### config.mk
export PLATFORM = asap7
export DESIGN_NAME = data_in_packer_flat
export DESIGN_NICKNAME = d
export VERILOG_FILES = /design/src/rtl/data_in_packer_pkg.sv /design/src/rtl/data_in_packer_if.sv /design/src/rtl/data_in_packer_lane_merge.sv /design/src/rtl/data_in_packer.sv /design/src/flat_wrapper.sv
export SDC_FILE = /design/constraint.sdc
export NUM_CORES = 1
export LEC_CHECK = 0
export BUFFER_PORTS_ARGS = -buffer_cell BUFx2_ASAP7_75t_R
export CAP_MARGIN = 5
export CORE_MARGIN = 1
export CORE_UTILIZATION = 41
export CORNER = BC
export DETAILED_ROUTE_END_ITERATION = 10
export HOLD_SLACK_MARGIN = 5.0
export MAX_ROUTING_LAYER = M5
export PLACE_DENSITY = 0.66
export SLEW_MARGIN = 20
export SYNTH_ARGS = -nofsm -noshare
export SYNTH_HDL_FRONTEND = slang
export SYNTH_HIERARCHICAL = 1
export SYNTH_MINIMUM_KEEP_SIZE = 0
export SYNTH_SLANG_ARGS = --single-unit
export TNS_END_PERCENT = 50
### constraint.sdc
# times in ps, capacitances in fF
create_clock -name wb_clk_i -period 580 [get_ports wb_clk_i]
set_clock_uncertainty 10 [all_clocks]
set_input_delay 116 -clock wb_clk_i [delete_from_list [all_inputs] [get_ports wb_clk_i]]
set_output_delay 116 -clock wb_clk_i [all_outputs]
set_load 1 [all_outputs]
### src/rtl/data_in_packer_pkg.sv
// Shared constants and helpers for the narrow-to-wide input packer.
package data_in_pkg;

  // Assembly modes: sequential auto-increments the lane, addressed uses in_sel_i.
  localparam logic MODE_SEQ  = 1'b0;
  localparam logic MODE_ADDR = 1'b1;

  // Widest lane mask the helpers can produce; callers cast down to their LANES.
  localparam int MAX_LANES = 64;

  // Number of IN_W lanes that make up one OUT_W word.
  function automatic int lanes_f(input int in_w, input int out_w);
    return out_w / in_w;
  endfunction

  // One-hot lane mask for a lane index; lanes beyond MAX_LANES-1 give an empty mask.
  function automatic logic [MAX_LANES-1:0] onehot_f(input int unsigned sel);
    return MAX_LANES'(1) << sel;
  endfunction

endpackage

### src/rtl/data_in_packer_if.sv
// Bus bundle between the narrow user-project port and the packer.
//
// Handshake rules, for both the input beat and the output word:
//   a transfer happens on a rising clock edge where valid && ready are both 1;
//   valid, once raised, holds its payload stable until the transfer happens;
//   in_ready_o depends only on registered state and out_ready_i, never on in_valid_i.
interface data_in_packer_if #(
  parameter int IN_W  = 8,
  parameter int OUT_W = 32
);
  import data_in_pkg::*;

  localparam int LANES = lanes_f(IN_W, OUT_W);
  localparam int SEL_W = $clog2(LANES);

  logic              mode_i;
  logic              in_valid_i;
  logic              in_ready_o;
  logic [IN_W-1:0]   in_data_i;
  logic [SEL_W-1:0]  in_sel_i;
  logic              in_last_i;
  logic              flush_i;
  logic              out_valid_o;
  logic              out_ready_i;
  logic [OUT_W-1:0]  out_data_o;
  logic [LANES-1:0]  out_be_o;
  logic              dup_lane_o;
  logic              busy_o;

  // Producer / consumer side: drives beats, flush, mode and downstream ready.
  modport master (
    output mode_i, in_valid_i, in_data_i, in_sel_i, in_last_i, flush_i, out_ready_i,
    input  in_ready_o, out_valid_o, out_data_o, out_be_o, dup_lane_o, busy_o
  );

  // Packer side.
  modport slave (
    input  mode_i, in_valid_i, in_data_i, in_sel_i, in_last_i, flush_i, out_ready_i,
    output in_ready_o, out_valid_o, out_data_o, out_be_o, dup_lane_o, busy_o
  );

endinterface

### src/rtl/data_in_packer_lane_merge.sv
// Combinational merge of one incoming beat into the partially assembled word.
// Produces the merged data/enables and flags a lane that was already written.
module lane_merge
  import data_in_pkg::*;
#(
  parameter int IN_W  = 8,
  parameter int LANES = 4,
  parameter int SEL_W = $clog2(LANES)
) (
  input  logic [IN_W*LANES-1:0] asm_data_i,
  input  logic [LANES-1:0]      asm_be_i,
  input  logic [IN_W-1:0]       in_data_i,
  input  logic [SEL_W-1:0]      lane_i,
  input  logic                  wr_en_i,
  output logic [IN_W*LANES-1:0] merged_data_o,
  output logic [LANES-1:0]      merged_be_o,
  output logic                  dup_o
);

  logic [LANES-1:0] lane_oh;

  // Overlay the beat onto its lane; all other lanes pass through untouched.
  always_comb begin
    lane_oh       = wr_en_i ? LANES'(onehot_f(32'(lane_i))) : '0;
    merged_data_o = asm_data_i;
    for (int k = 0; k < LANES; k++) begin
      if (lane_oh[k]) begin
        merged_data_o[k*IN_W +: IN_W] = in_data_i;
      end
    end
    merged_be_o = asm_be_i | lane_oh;
    dup_o       = |(asm_be_i & lane_oh);
  end

endmodule

### src/rtl/data_in_packer.sv
// Packs IN_W beats into OUT_W words, by auto-incrementing lane or by explicit
// lane select, and presents finished words through a one-entry valid/ready
// output register. Flush emits a partial word; unwritten lanes read as zero.
module data_in_packer
  import data_in_pkg::*;
#(
  parameter int IN_W  = 8,
  parameter int OUT_W = 32
) (
  input  logic           wb_clk_i,
  input  logic           wb_rst_n_i,
  data_in_packer_if.slave bus
);

  localparam int LANES = lanes_f(IN_W, OUT_W);
  localparam int SEL_W = $clog2(LANES);
  localparam logic [SEL_W-1:0] LAST_LANE = SEL_W'(LANES - 1);

  // Assembly state
  logic [OUT_W-1:0] asm_data_q, asm_data_d;
  logic [LANES-1:0] asm_be_q, asm_be_d;
  logic [SEL_W-1:0] ptr_q, ptr_d;
  logic             mode_q, mode_d;
  logic             flush_pend_q, flush_pend_d;
  logic             dup_q, dup_d;

  // Output register
  logic             out_valid_q, out_valid_d;
  logic [OUT_W-1:0] out_data_q, out_data_d;
  logic [LANES-1:0] out_be_q, out_be_d;

  // Held low through reset so in_ready_o only rises on the first clock after release.
  logic             ready_en_q, ready_en_d;

  // Combinational datapath
  logic             mode_eff;
  logic [SEL_W-1:0] lane;
  logic             in_ready;
  logic             accept;
  logic [OUT_W-1:0] merged_data;
  logic [LANES-1:0] merged_be;
  logic             lane_dup;
  logic             seq_full;
  logic             addr_full;
  logic             close_beat;
  logic             close_flush;
  logic             close;

  // Mode follows mode_i while nothing is assembled, so the first beat of a word
  // already uses the newly selected mode; it is frozen once a lane is written.
  always_comb begin
    mode_eff = (asm_be_q == '0) ? bus.mode_i : mode_q;
    lane     = (mode_eff == MODE_ADDR) ? bus.in_sel_i : ptr_q;
    in_ready = ready_en_q && (!out_valid_q || bus.out_ready_i);
    accept   = bus.in_valid_i && in_ready;
  end

  lane_merge #(
    .IN_W  (IN_W),
    .LANES (LANES),
    .SEL_W (SEL_W)
  ) u_lane_merge (
    .asm_data_i    (asm_data_q),
    .asm_be_i      (asm_be_q),
    .in_data_i     (bus.in_data_i),
    .lane_i        (lane),
    .wr_en_i       (accept),
    .merged_data_o (merged_data),
    .merged_be_o   (merged_be),
    .dup_o         (lane_dup)
  );

  // Decide whether the word closes this cycle: on a beat (full, last, flush) or
  // from a pending flush once the output slot frees up.
  always_comb begin
    seq_full    = (mode_eff == MODE_SEQ) && (ptr_q == LAST_LANE);
    addr_full   = (mode_eff == MODE_ADDR) && (&merged_be);
    close_beat  = accept && (seq_full || addr_full || bus.in_last_i ||
                             bus.flush_i || flush_pend_q);
    close_flush = !accept && flush_pend_q && in_ready;
    close       = close_beat || close_flush;
  end

  // Next-state for assembly, flags and the output register.
  always_comb begin
    asm_data_d   = asm_data_q;
    asm_be_d     = asm_be_q;
    ptr_d        = ptr_q;
    mode_d       = mode_eff;
    flush_pend_d = flush_pend_q;
    dup_d        = (dup_q && !bus.flush_i) ||
                   (accept && (mode_eff == MODE_ADDR) && lane_dup);
    out_valid_d  = out_valid_q && !bus.out_ready_i;
    out_data_d   = out_data_q;
    out_be_d     = out_be_q;
    ready_en_d   = 1'b1;

    if (close) begin
      asm_data_d   = '0;
      asm_be_d     = '0;
      ptr_d        = '0;
      flush_pend_d = 1'b0;
      out_valid_d  = 1'b1;
      out_data_d   = merged_data;
      out_be_d     = merged_be;
    end else begin
      if (accept) begin
        asm_data_d = merged_data;
        asm_be_d   = merged_be;
        if (mode_eff == MODE_SEQ) begin
          ptr_d = (ptr_q == LAST_LANE) ? '0 : ptr_q + SEL_W'(1);
        end
      end
      if (bus.flush_i && (asm_be_q != '0)) begin
        flush_pend_d = 1'b1;
      end
    end
  end

  // State registers; reset discards any partial or held word.
  always_ff @(posedge wb_clk_i or negedge wb_rst_n_i) begin
    if (!wb_rst_n_i) begin
      asm_data_q   <= '0;
      asm_be_q     <= '0;
      ptr_q        <= '0;
      mode_q       <= MODE_SEQ;
      flush_pend_q <= 1'b0;
      dup_q        <= 1'b0;
      out_valid_q  <= 1'b0;
      out_data_q   <= '0;
      out_be_q     <= '0;
      ready_en_q   <= 1'b0;
    end else begin
      asm_data_q   <= asm_data_d;
      asm_be_q     <= asm_be_d;
      ptr_q        <= ptr_d;
      mode_q       <= mode_d;
      flush_pend_q <= flush_pend_d;
      dup_q        <= dup_d;
      out_valid_q  <= out_valid_d;
      out_data_q   <= out_data_d;
      out_be_q     <= out_be_d;
      ready_en_q   <= ready_en_d;
    end
  end

  assign bus.in_ready_o  = in_ready;
  assign bus.out_valid_o = out_valid_q;
  assign bus.out_data_o  = out_data_q;
  assign bus.out_be_o    = out_be_q;
  assign bus.dup_lane_o  = dup_q;
  assign bus.busy_o      = (asm_be_q != '0) || out_valid_q;

endmodule
### src/flat_wrapper.sv
// flat-port wrapper written by rule: the top's interface ports become plain ports
module data_in_packer_flat import data_in_pkg::*;
#(
  parameter int IN_W  = 8,
  parameter int OUT_W = 32
)
  (wb_clk_i, wb_rst_n_i, bus_mode_i, bus_in_valid_i, bus_in_data_i, bus_in_sel_i, bus_in_last_i, bus_flush_i, bus_out_ready_i, bus_in_ready_o, bus_out_valid_o, bus_out_data_o, bus_out_be_o, bus_dup_lane_o, bus_busy_o);
  data_in_packer_if #(.IN_W(IN_W), .OUT_W(OUT_W)) bus_i ();
  input  logic wb_clk_i;
  input  logic wb_rst_n_i;
  input wire logic [$bits(bus_i.mode_i)-1:0] bus_mode_i;
  input wire logic [$bits(bus_i.in_valid_i)-1:0] bus_in_valid_i;
  input wire logic [$bits(bus_i.in_data_i)-1:0] bus_in_data_i;
  input wire logic [$bits(bus_i.in_sel_i)-1:0] bus_in_sel_i;
  input wire logic [$bits(bus_i.in_last_i)-1:0] bus_in_last_i;
  input wire logic [$bits(bus_i.flush_i)-1:0] bus_flush_i;
  input wire logic [$bits(bus_i.out_ready_i)-1:0] bus_out_ready_i;
  output wire logic [$bits(bus_i.in_ready_o)-1:0] bus_in_ready_o;
  output wire logic [$bits(bus_i.out_valid_o)-1:0] bus_out_valid_o;
  output wire logic [$bits(bus_i.out_data_o)-1:0] bus_out_data_o;
  output wire logic [$bits(bus_i.out_be_o)-1:0] bus_out_be_o;
  output wire logic [$bits(bus_i.dup_lane_o)-1:0] bus_dup_lane_o;
  output wire logic [$bits(bus_i.busy_o)-1:0] bus_busy_o;
  assign bus_i.mode_i = bus_mode_i;
  assign bus_i.in_valid_i = bus_in_valid_i;
  assign bus_i.in_data_i = bus_in_data_i;
  assign bus_i.in_sel_i = bus_in_sel_i;
  assign bus_i.in_last_i = bus_in_last_i;
  assign bus_i.flush_i = bus_flush_i;
  assign bus_i.out_ready_i = bus_out_ready_i;
  assign bus_in_ready_o = bus_i.in_ready_o;
  assign bus_out_valid_o = bus_i.out_valid_o;
  assign bus_out_data_o = bus_i.out_data_o;
  assign bus_out_be_o = bus_i.out_be_o;
  assign bus_dup_lane_o = bus_i.dup_lane_o;
  assign bus_busy_o = bus_i.busy_o;
  data_in_packer #(.IN_W(IN_W), .OUT_W(OUT_W)) u_core (.wb_clk_i(wb_clk_i), .wb_rst_n_i(wb_rst_n_i), .bus(bus_i));
endmodule
# Word level (Yosys, flattened, before mapping)
# Cells that the tools add are included.
[word_totals]
register_bits = 79
in_bits = 17
output_inout_bits = 40
wordCells = 66
[op_classes]
n_addsub = 1
n_eq_ne = 2
n_shift = 1
n_mux = 18
bitwise_logic = 3
reduce_logical = 31
[ops]
columns = ["operator", "n"]
rows = [
  ["2-to-1 mux 32 bit", 2],
  ["2-to-1 mux 8 bit", 4],
  ["logical AND 1 bit", 12],
  ["2-to-1 mux 4 bit", 3],
  ["2-to-1 mux 2 bit", 5],
  ["logical OR 1 bit", 8],
  ["AND 4 bit", 1],
  ["zero test 1 bit", 4],
  ["zero test 4 bit", 1],
  ["2-to-1 mux 1 bit", 4],
  ["OR 4 bit", 1],
  ["AND reduction 4 bit", 1],
  ["nonzero test 2 bit", 2],
  ["nonzero test 4 bit", 1],
  ["OR reduction 4 bit", 1],
  ["<< shifter 1 x 2 -> 4 bit (first input constant)", 1],
  ["adder 2 x 1 -> 2 bit (second input constant)", 1],
  ["equality test 2 bit (second input constant)", 1],
  ["!= test 2 bit (second input constant)", 1],
  ["AND reduction 2 bit", 1],
  ["NOT 1 bit", 1],
]

# Logic depth before layout (Yosys ltp)
[logic_depth]
word_depth = 16
depth_mapped = 16
ltp_nobuf = 13

# Hierarchy
# The synthesis kept the hierarchy.
[by_module_without_submodules]
columns = ["module", "instances", "cells_per_inst", "area_per_inst_um2", "seq_area_each_um2"]
rows = [
  ["data_in_packer", 1, 379, 58.612, 29.947],
  ["lane_merge", 1, 93, 9.375, 0.000],
]

# Worst setup path before layout
# No wires, ideal clock.
[synth_path]
kind = "input -> register"
from = "input port bus_mode_i"
to = "register u_core.out_data_q[10], in the netlist u_core/bus.out_data_o[10]"
setup_time_ps = 14.7
t_arrival_ps = 372.6
required_time_ps = 555.3
path_slack_ps = 182.7
path_stages = 14
n_path_buf = 1
cell_sequence = "INVx1 > NAND2x1 > AND2x2 > NOR2x1 > AO21x1 > NAND2x2 > NOR2x2 > OR2x2 > AND4x1 > INVx1 > OA31x2 > BUFx2 > AO211x2 > OA21x2"
[synth_between]
elab_chain_len = 13
word_cells_on_any_way = 16
classes_between = "1 x shift; 4 x mux; 2 x bitwise; 9 x reduce/logical"
[synth_lines]
columns = ["element", "line_no", "rtl"]
rows = [
  ["start, declared", "flat_wrapper.sv:11", "input wire logic [$bits(bus_i.mode_i)-1:0] bus_mode_i;"],
  ["2-to-1 mux 1 bit", "data_in_packer.sv:52", "mode_eff = (asm_be_q == '0) ? bus.mode_i : mode_q;"],
  ["via u_core.mode_d", "data_in_packer.sv:23", "logic mode_q, mode_d;"],
  ["2-to-1 mux 2 bit", "data_in_packer.sv:53", "lane = (mode_eff == MODE_ADDR) ? bus.in_sel_i : ptr_q;"],
  ["via u_core.lane[1]", "data_in_packer.sv:37", "logic [SEL_W-1:0] lane;"],
  ["<< shifter 1 x 2 -> 4 bit", "data_in_packer_pkg.sv:18", "return MAX_LANES'(1) << sel;"],
  ["2-to-1 mux 4 bit", "data_in_packer_lane_merge.sv:24", "lane_oh = wr_en_i ? LANES'(onehot_f(32'(lane_i))) : '0;"],
  ["OR 4 bit", "data_in_packer_lane_merge.sv:31", "merged_be_o = asm_be_i | lane_oh;"],
  ["via u_core.merged_be[2]", "data_in_packer.sv:41", "logic [LANES-1:0] merged_be;"],
  ["AND reduction 4 bit", "data_in_packer.sv:77", "addr_full = (mode_eff == MODE_ADDR) && (&merged_be);"],
  ["logical AND 1 bit", "data_in_packer.sv:77", ""],
  ["logical OR 1 bit (3 in series)", "data_in_packer.sv:78", "close_beat = accept && (seq_full || addr_full || bus.in_last_i ||"],
  ["logical OR 1 bit", "data_in_packer.sv:79", "bus.flush_i || flush_pend_q);"],
  ["logical AND 1 bit", "data_in_packer.sv:78", ""],
  ["logical OR 1 bit", "data_in_packer.sv:81", "close = close_beat || close_flush;"],
  ["end signal, assigned", "data_in_packer.sv:141", "out_data_q <= out_data_d;"],
  ["end, declared", "data_in_packer.sv:29", "logic [OUT_W-1:0] out_data_q, out_data_d;"],
]
# The timed path passes the listed nets, and every way through them passes these cells.
# A chain may end at the register's enable or synchronous reset.

# Final worst setup path
[layout_path]
from = "input port bus_mode_i"
to = "register u_core.out_be_q[3], in the netlist u_core/bus.out_be_o[3]"
[layout_between]
elab_chain_len = 13
word_cells_on_any_way = 15
classes_between = "1 x shift; 3 x mux; 2 x bitwise; 9 x reduce/logical"
[layout_lines]
columns = ["element", "line_no", "rtl"]
rows = [
  ["2-to-1 mux 1 bit", "data_in_packer.sv:52", ""],
  ["via u_core.mode_d", "data_in_packer.sv:23", ""],
  ["2-to-1 mux 2 bit", "data_in_packer.sv:53", ""],
  ["via u_core.lane[0]", "data_in_packer.sv:37", ""],
  ["<< shifter 1 x 2 -> 4 bit", "data_in_packer_pkg.sv:18", ""],
  ["2-to-1 mux 4 bit", "data_in_packer_lane_merge.sv:24", ""],
  ["OR 4 bit", "data_in_packer_lane_merge.sv:31", ""],
  ["via u_core.merged_be[0]", "data_in_packer.sv:41", ""],
  ["AND reduction 4 bit", "data_in_packer.sv:77", ""],
  ["logical AND 1 bit", "data_in_packer.sv:77", ""],
  ["logical OR 1 bit (3 in series)", "data_in_packer.sv:78", ""],
  ["logical OR 1 bit", "data_in_packer.sv:79", ""],
  ["logical AND 1 bit", "data_in_packer.sv:78", ""],
  ["logical OR 1 bit", "data_in_packer.sv:81", ""],
  ["end signal, assigned", "data_in_packer.sv:142", "out_be_q <= out_be_d;"],
  ["end, declared", "data_in_packer.sv:30", "logic [LANES-1:0] out_be_q, out_be_d;"],
]
# The timed path passes the listed nets, and every way through them passes these cells.

==> metrics.yaml <==
finish:
  nNetsFinal: 604
  design_area_um2: 77.1
  mostFrequentLayoutCell: "INVx1"
  most-common-layout-cells: "INVx1, TIEHIx1, DFFASRHQNx1"
  area_growth_pct: 13.4
  drive_gt1_share_pct: 35.1
  n_antenna_cell: 0
yosys:
  yosys_warnings: 34
  yosysTopAreaCell: "DFFASRHQNx1"
  synth.cell_area_um2: 68.0
  synth_area_leaders: "DFFASRHQNx1, AO211x2, AND4x1"
  synth_top_area_share_pct: 44.0
  synthDistinctLibCells: 32
  seq_area_frac_synth_pct: 44.0
  ys_ff_latch: 79
  netlist_instances: 472
  avgSynthCellArea_um2: 0.144
global_route:
  grt_overflow_total: 0
  first_global_vias: 4352
  grt_usage_pct: 9.83
  grt_max_degree: 73
  grt_pass1_wl_um: 2180
die:
  io_pins: 57
  fp.dieH_um: 14.9
  rows: 47
  die_w_um: 14.9
  die_area_um2: 221
  start_util_pct: 41.9
  core_um2: 162
worst_setup_path:
  ff2ff_setup_slack_ps: 94
  cp_max_fo: 70
  cp-start-kind: "input port"
  critPathArrivalTime_ps: 510
  path_class: "input port to flop"
  crit_required_ps: 603
  crit_path_end_kind: "flop"
sta:
  period_needed_ps: 488
  relSlewSlack_pct: 37.7
  max_freq_mhz: 2050
  worstMarginPinSlew_ps: 199
  setup_ws_ps: 92.4
  grt_setup_unrepaired: "false"
  tns_ps: 0
  slew_violations: 0
  post-route-period-util_pct: 84.1
  hold_ws_ps: 30.2
  setup_viol: 0
  hold_viol_final: 0
routing:
  m2_length_um: 562
  drt-pass1-iter-count: 4
  drt_iter0_drc: 125
  wl_m4_um: 77
  drc: 0
  wl_m3_um: 661
  wl_um: 1350
  num_vias: 4671
  ant_nets: 0
  wl_per_cell_um: 1.98
  vias_per_cell: 6.84
clocking:
  h-tree-depth: 3
  postCtsHoldBufs: 0
  insertion_delay_ps: 47
  clk_path_buf_depth: 2
  clock_sinks: 79
  cts_tree: "done"
  cts_buffers: 9
  path_clk_slew_ps: 17
  cts-root-buf: "BUFx4"
  post-cts-setup-buffers: 0
  ctsResizeCount: 0
place:
  hpwl_um: 897
  placed_area_um2: 75.5
  dp_worst_setup_slack_ps: 73.6
  gp_congestion: 0.565
  port-buffer-count: 56
flow_run:
  max_cap_viol_count: 0
power_and_ir_drop:
  vdd_drop_max_uv: 1440
  power_density_nw_per_um2: 9020
  p_leak_uw: 0.0364
run_status:
  run_status: "complete, no violations"
min_path:
  hp-class: "flop to flop"
-- cell families (layout without fill, tap and decap cells) --
group | after synthesis | in the layout | synth area share, %
and+or+nand+nor | 94 | 94 | 13.7
buffers and inverters | 130 | 168 | 11.0
AOI/OAI and AO/OA | 168 | 168 | 31.2
DFF | 79 | 79 | 44.0
other | 1 | 80 | 0.0643
-- cells in the mapped netlist --
library cell and n:
AO221x1 1, TIEHIx1 1, NAND2x1 8, BUFx6f 7
INVx6 1, AND2x2 11, AO211x2 33, AOI211x1 1
AO21x1 51, NOR2x1 5, OR2x6 1, AOI21x1 8
OA31x2 1, INVx1 90, AND4x2 1, AND3x1 1
OR2x2 5, BUFx2 23, OR4x1 1, NOR2x2 1
AND4x1 53, INVx2 1, AO21x2 23, AO32x1 1
OA21x2 43, DFFASRHQNx1 79, OR3x1 4, OA211x2 6
NAND2x2 2, INVx3 1, BUFx3 7, AND3x2 1
-- stage by stage --
stage	util [%]	cells	power [µW]
6_report	47.5	683	696
5_1_grt	47.5	683	721
4_1_cts	47.5	683	699
3_5_place_dp	46.5	670	565
3_3_place_gp	46.5	670	563
2_1_floorplan	-	551	490
-- worst max-delay path, cell delays in order --
cell,delay [ps]
BUFx2,11
INVx1,8
NAND2x1,10
AND2x2,24
NAND2x1,11
NAND2x1,22
BUFx3,34
OR3x1,42
NAND2x1,21
AND4x1,27
INVx1,8
OA31x2,18
BUFx3,40
AO21x1,51
AOI21x1,13
-- flip-flops by register name (all words and copies together) (netlist names) --
| signal | count |
|---|---|
| u_core/bus.out_be_o | 4 |
| u_core/asm_data_q | 32 |
| u_core/flush_pend_q | 1 |
| u_core/ptr_q | 2 |
| u_core/ready_en_q | 1 |
| u_core/asm_be_q | 4 |
| u_core/bus.out_valid_o | 1 |
| u_core/mode_q | 1 |
| u_core/bus.dup_lane_o | 1 |
| u_core/bus.out_data_o | 32 |
-- report_power, final --
part / total [µW] / switching (µW) / internal, µW
registers: 266 / 23.0 / 243
clock network: 137 / 66.4 / 70.1
logic: 293 / 152 / 141
total: 696 / 242 / 454
-- layout make-up --
cell class | count | area, µm²
Sequential cell | 79 | 29.9
Clock buffer | 13 | 1.63
Tap cell | 94 | 2.74
Tie cell | 80 | 3.50
Fill cell | 861 | 85.3
Inverter | 93 | 4.18
Timing Repair Buffer | 62 | 4.61
Multi-Input combinational cell | 262 | 30.5
-- worst paths after layout --
check	start	depth (start not counted)	to
max in group asynchronous	wb_rst_n_i	2	u_core/asm_data_q[30]$_DFFE_PN0P_
worst min-delay path	u_core/bus.out_be_o[0]$_DFFE_PN0P_	1	u_core/bus.out_be_o[0]$_DFFE_PN0P_
worst max-delay path	bus_mode_i	15	u_core/bus.out_be_o[3]$_DFFE_PN0P_
worst min register to register	u_core/bus.out_be_o[0]$_DFFE_PN0P_	1	u_core/bus.out_be_o[0]$_DFFE_PN0P_
min in group asynchronous	wb_rst_n_i	1	u_core/asm_data_q[6]$_DFFE_PN0P_
worst max register to register	u_core/asm_be_q[1]$_DFFE_PN0P_	14	u_core/bus.out_be_o[3]$_DFFE_PN0P_
-- metal layers --
layer | vias up | GRT usage (%) | share of wire (%)
M3 | 224 | 14.7 | 49
M1 | 1764 | - | -
M6 | 0 | - | 0
M2 | 2632 | 17.9 | 42
M5 | 0 | 2.90 | 3.6
M7 | - | - | 0
M4 | 51 | 1.50 | 5.7
(Power assumes the default switching activity.)
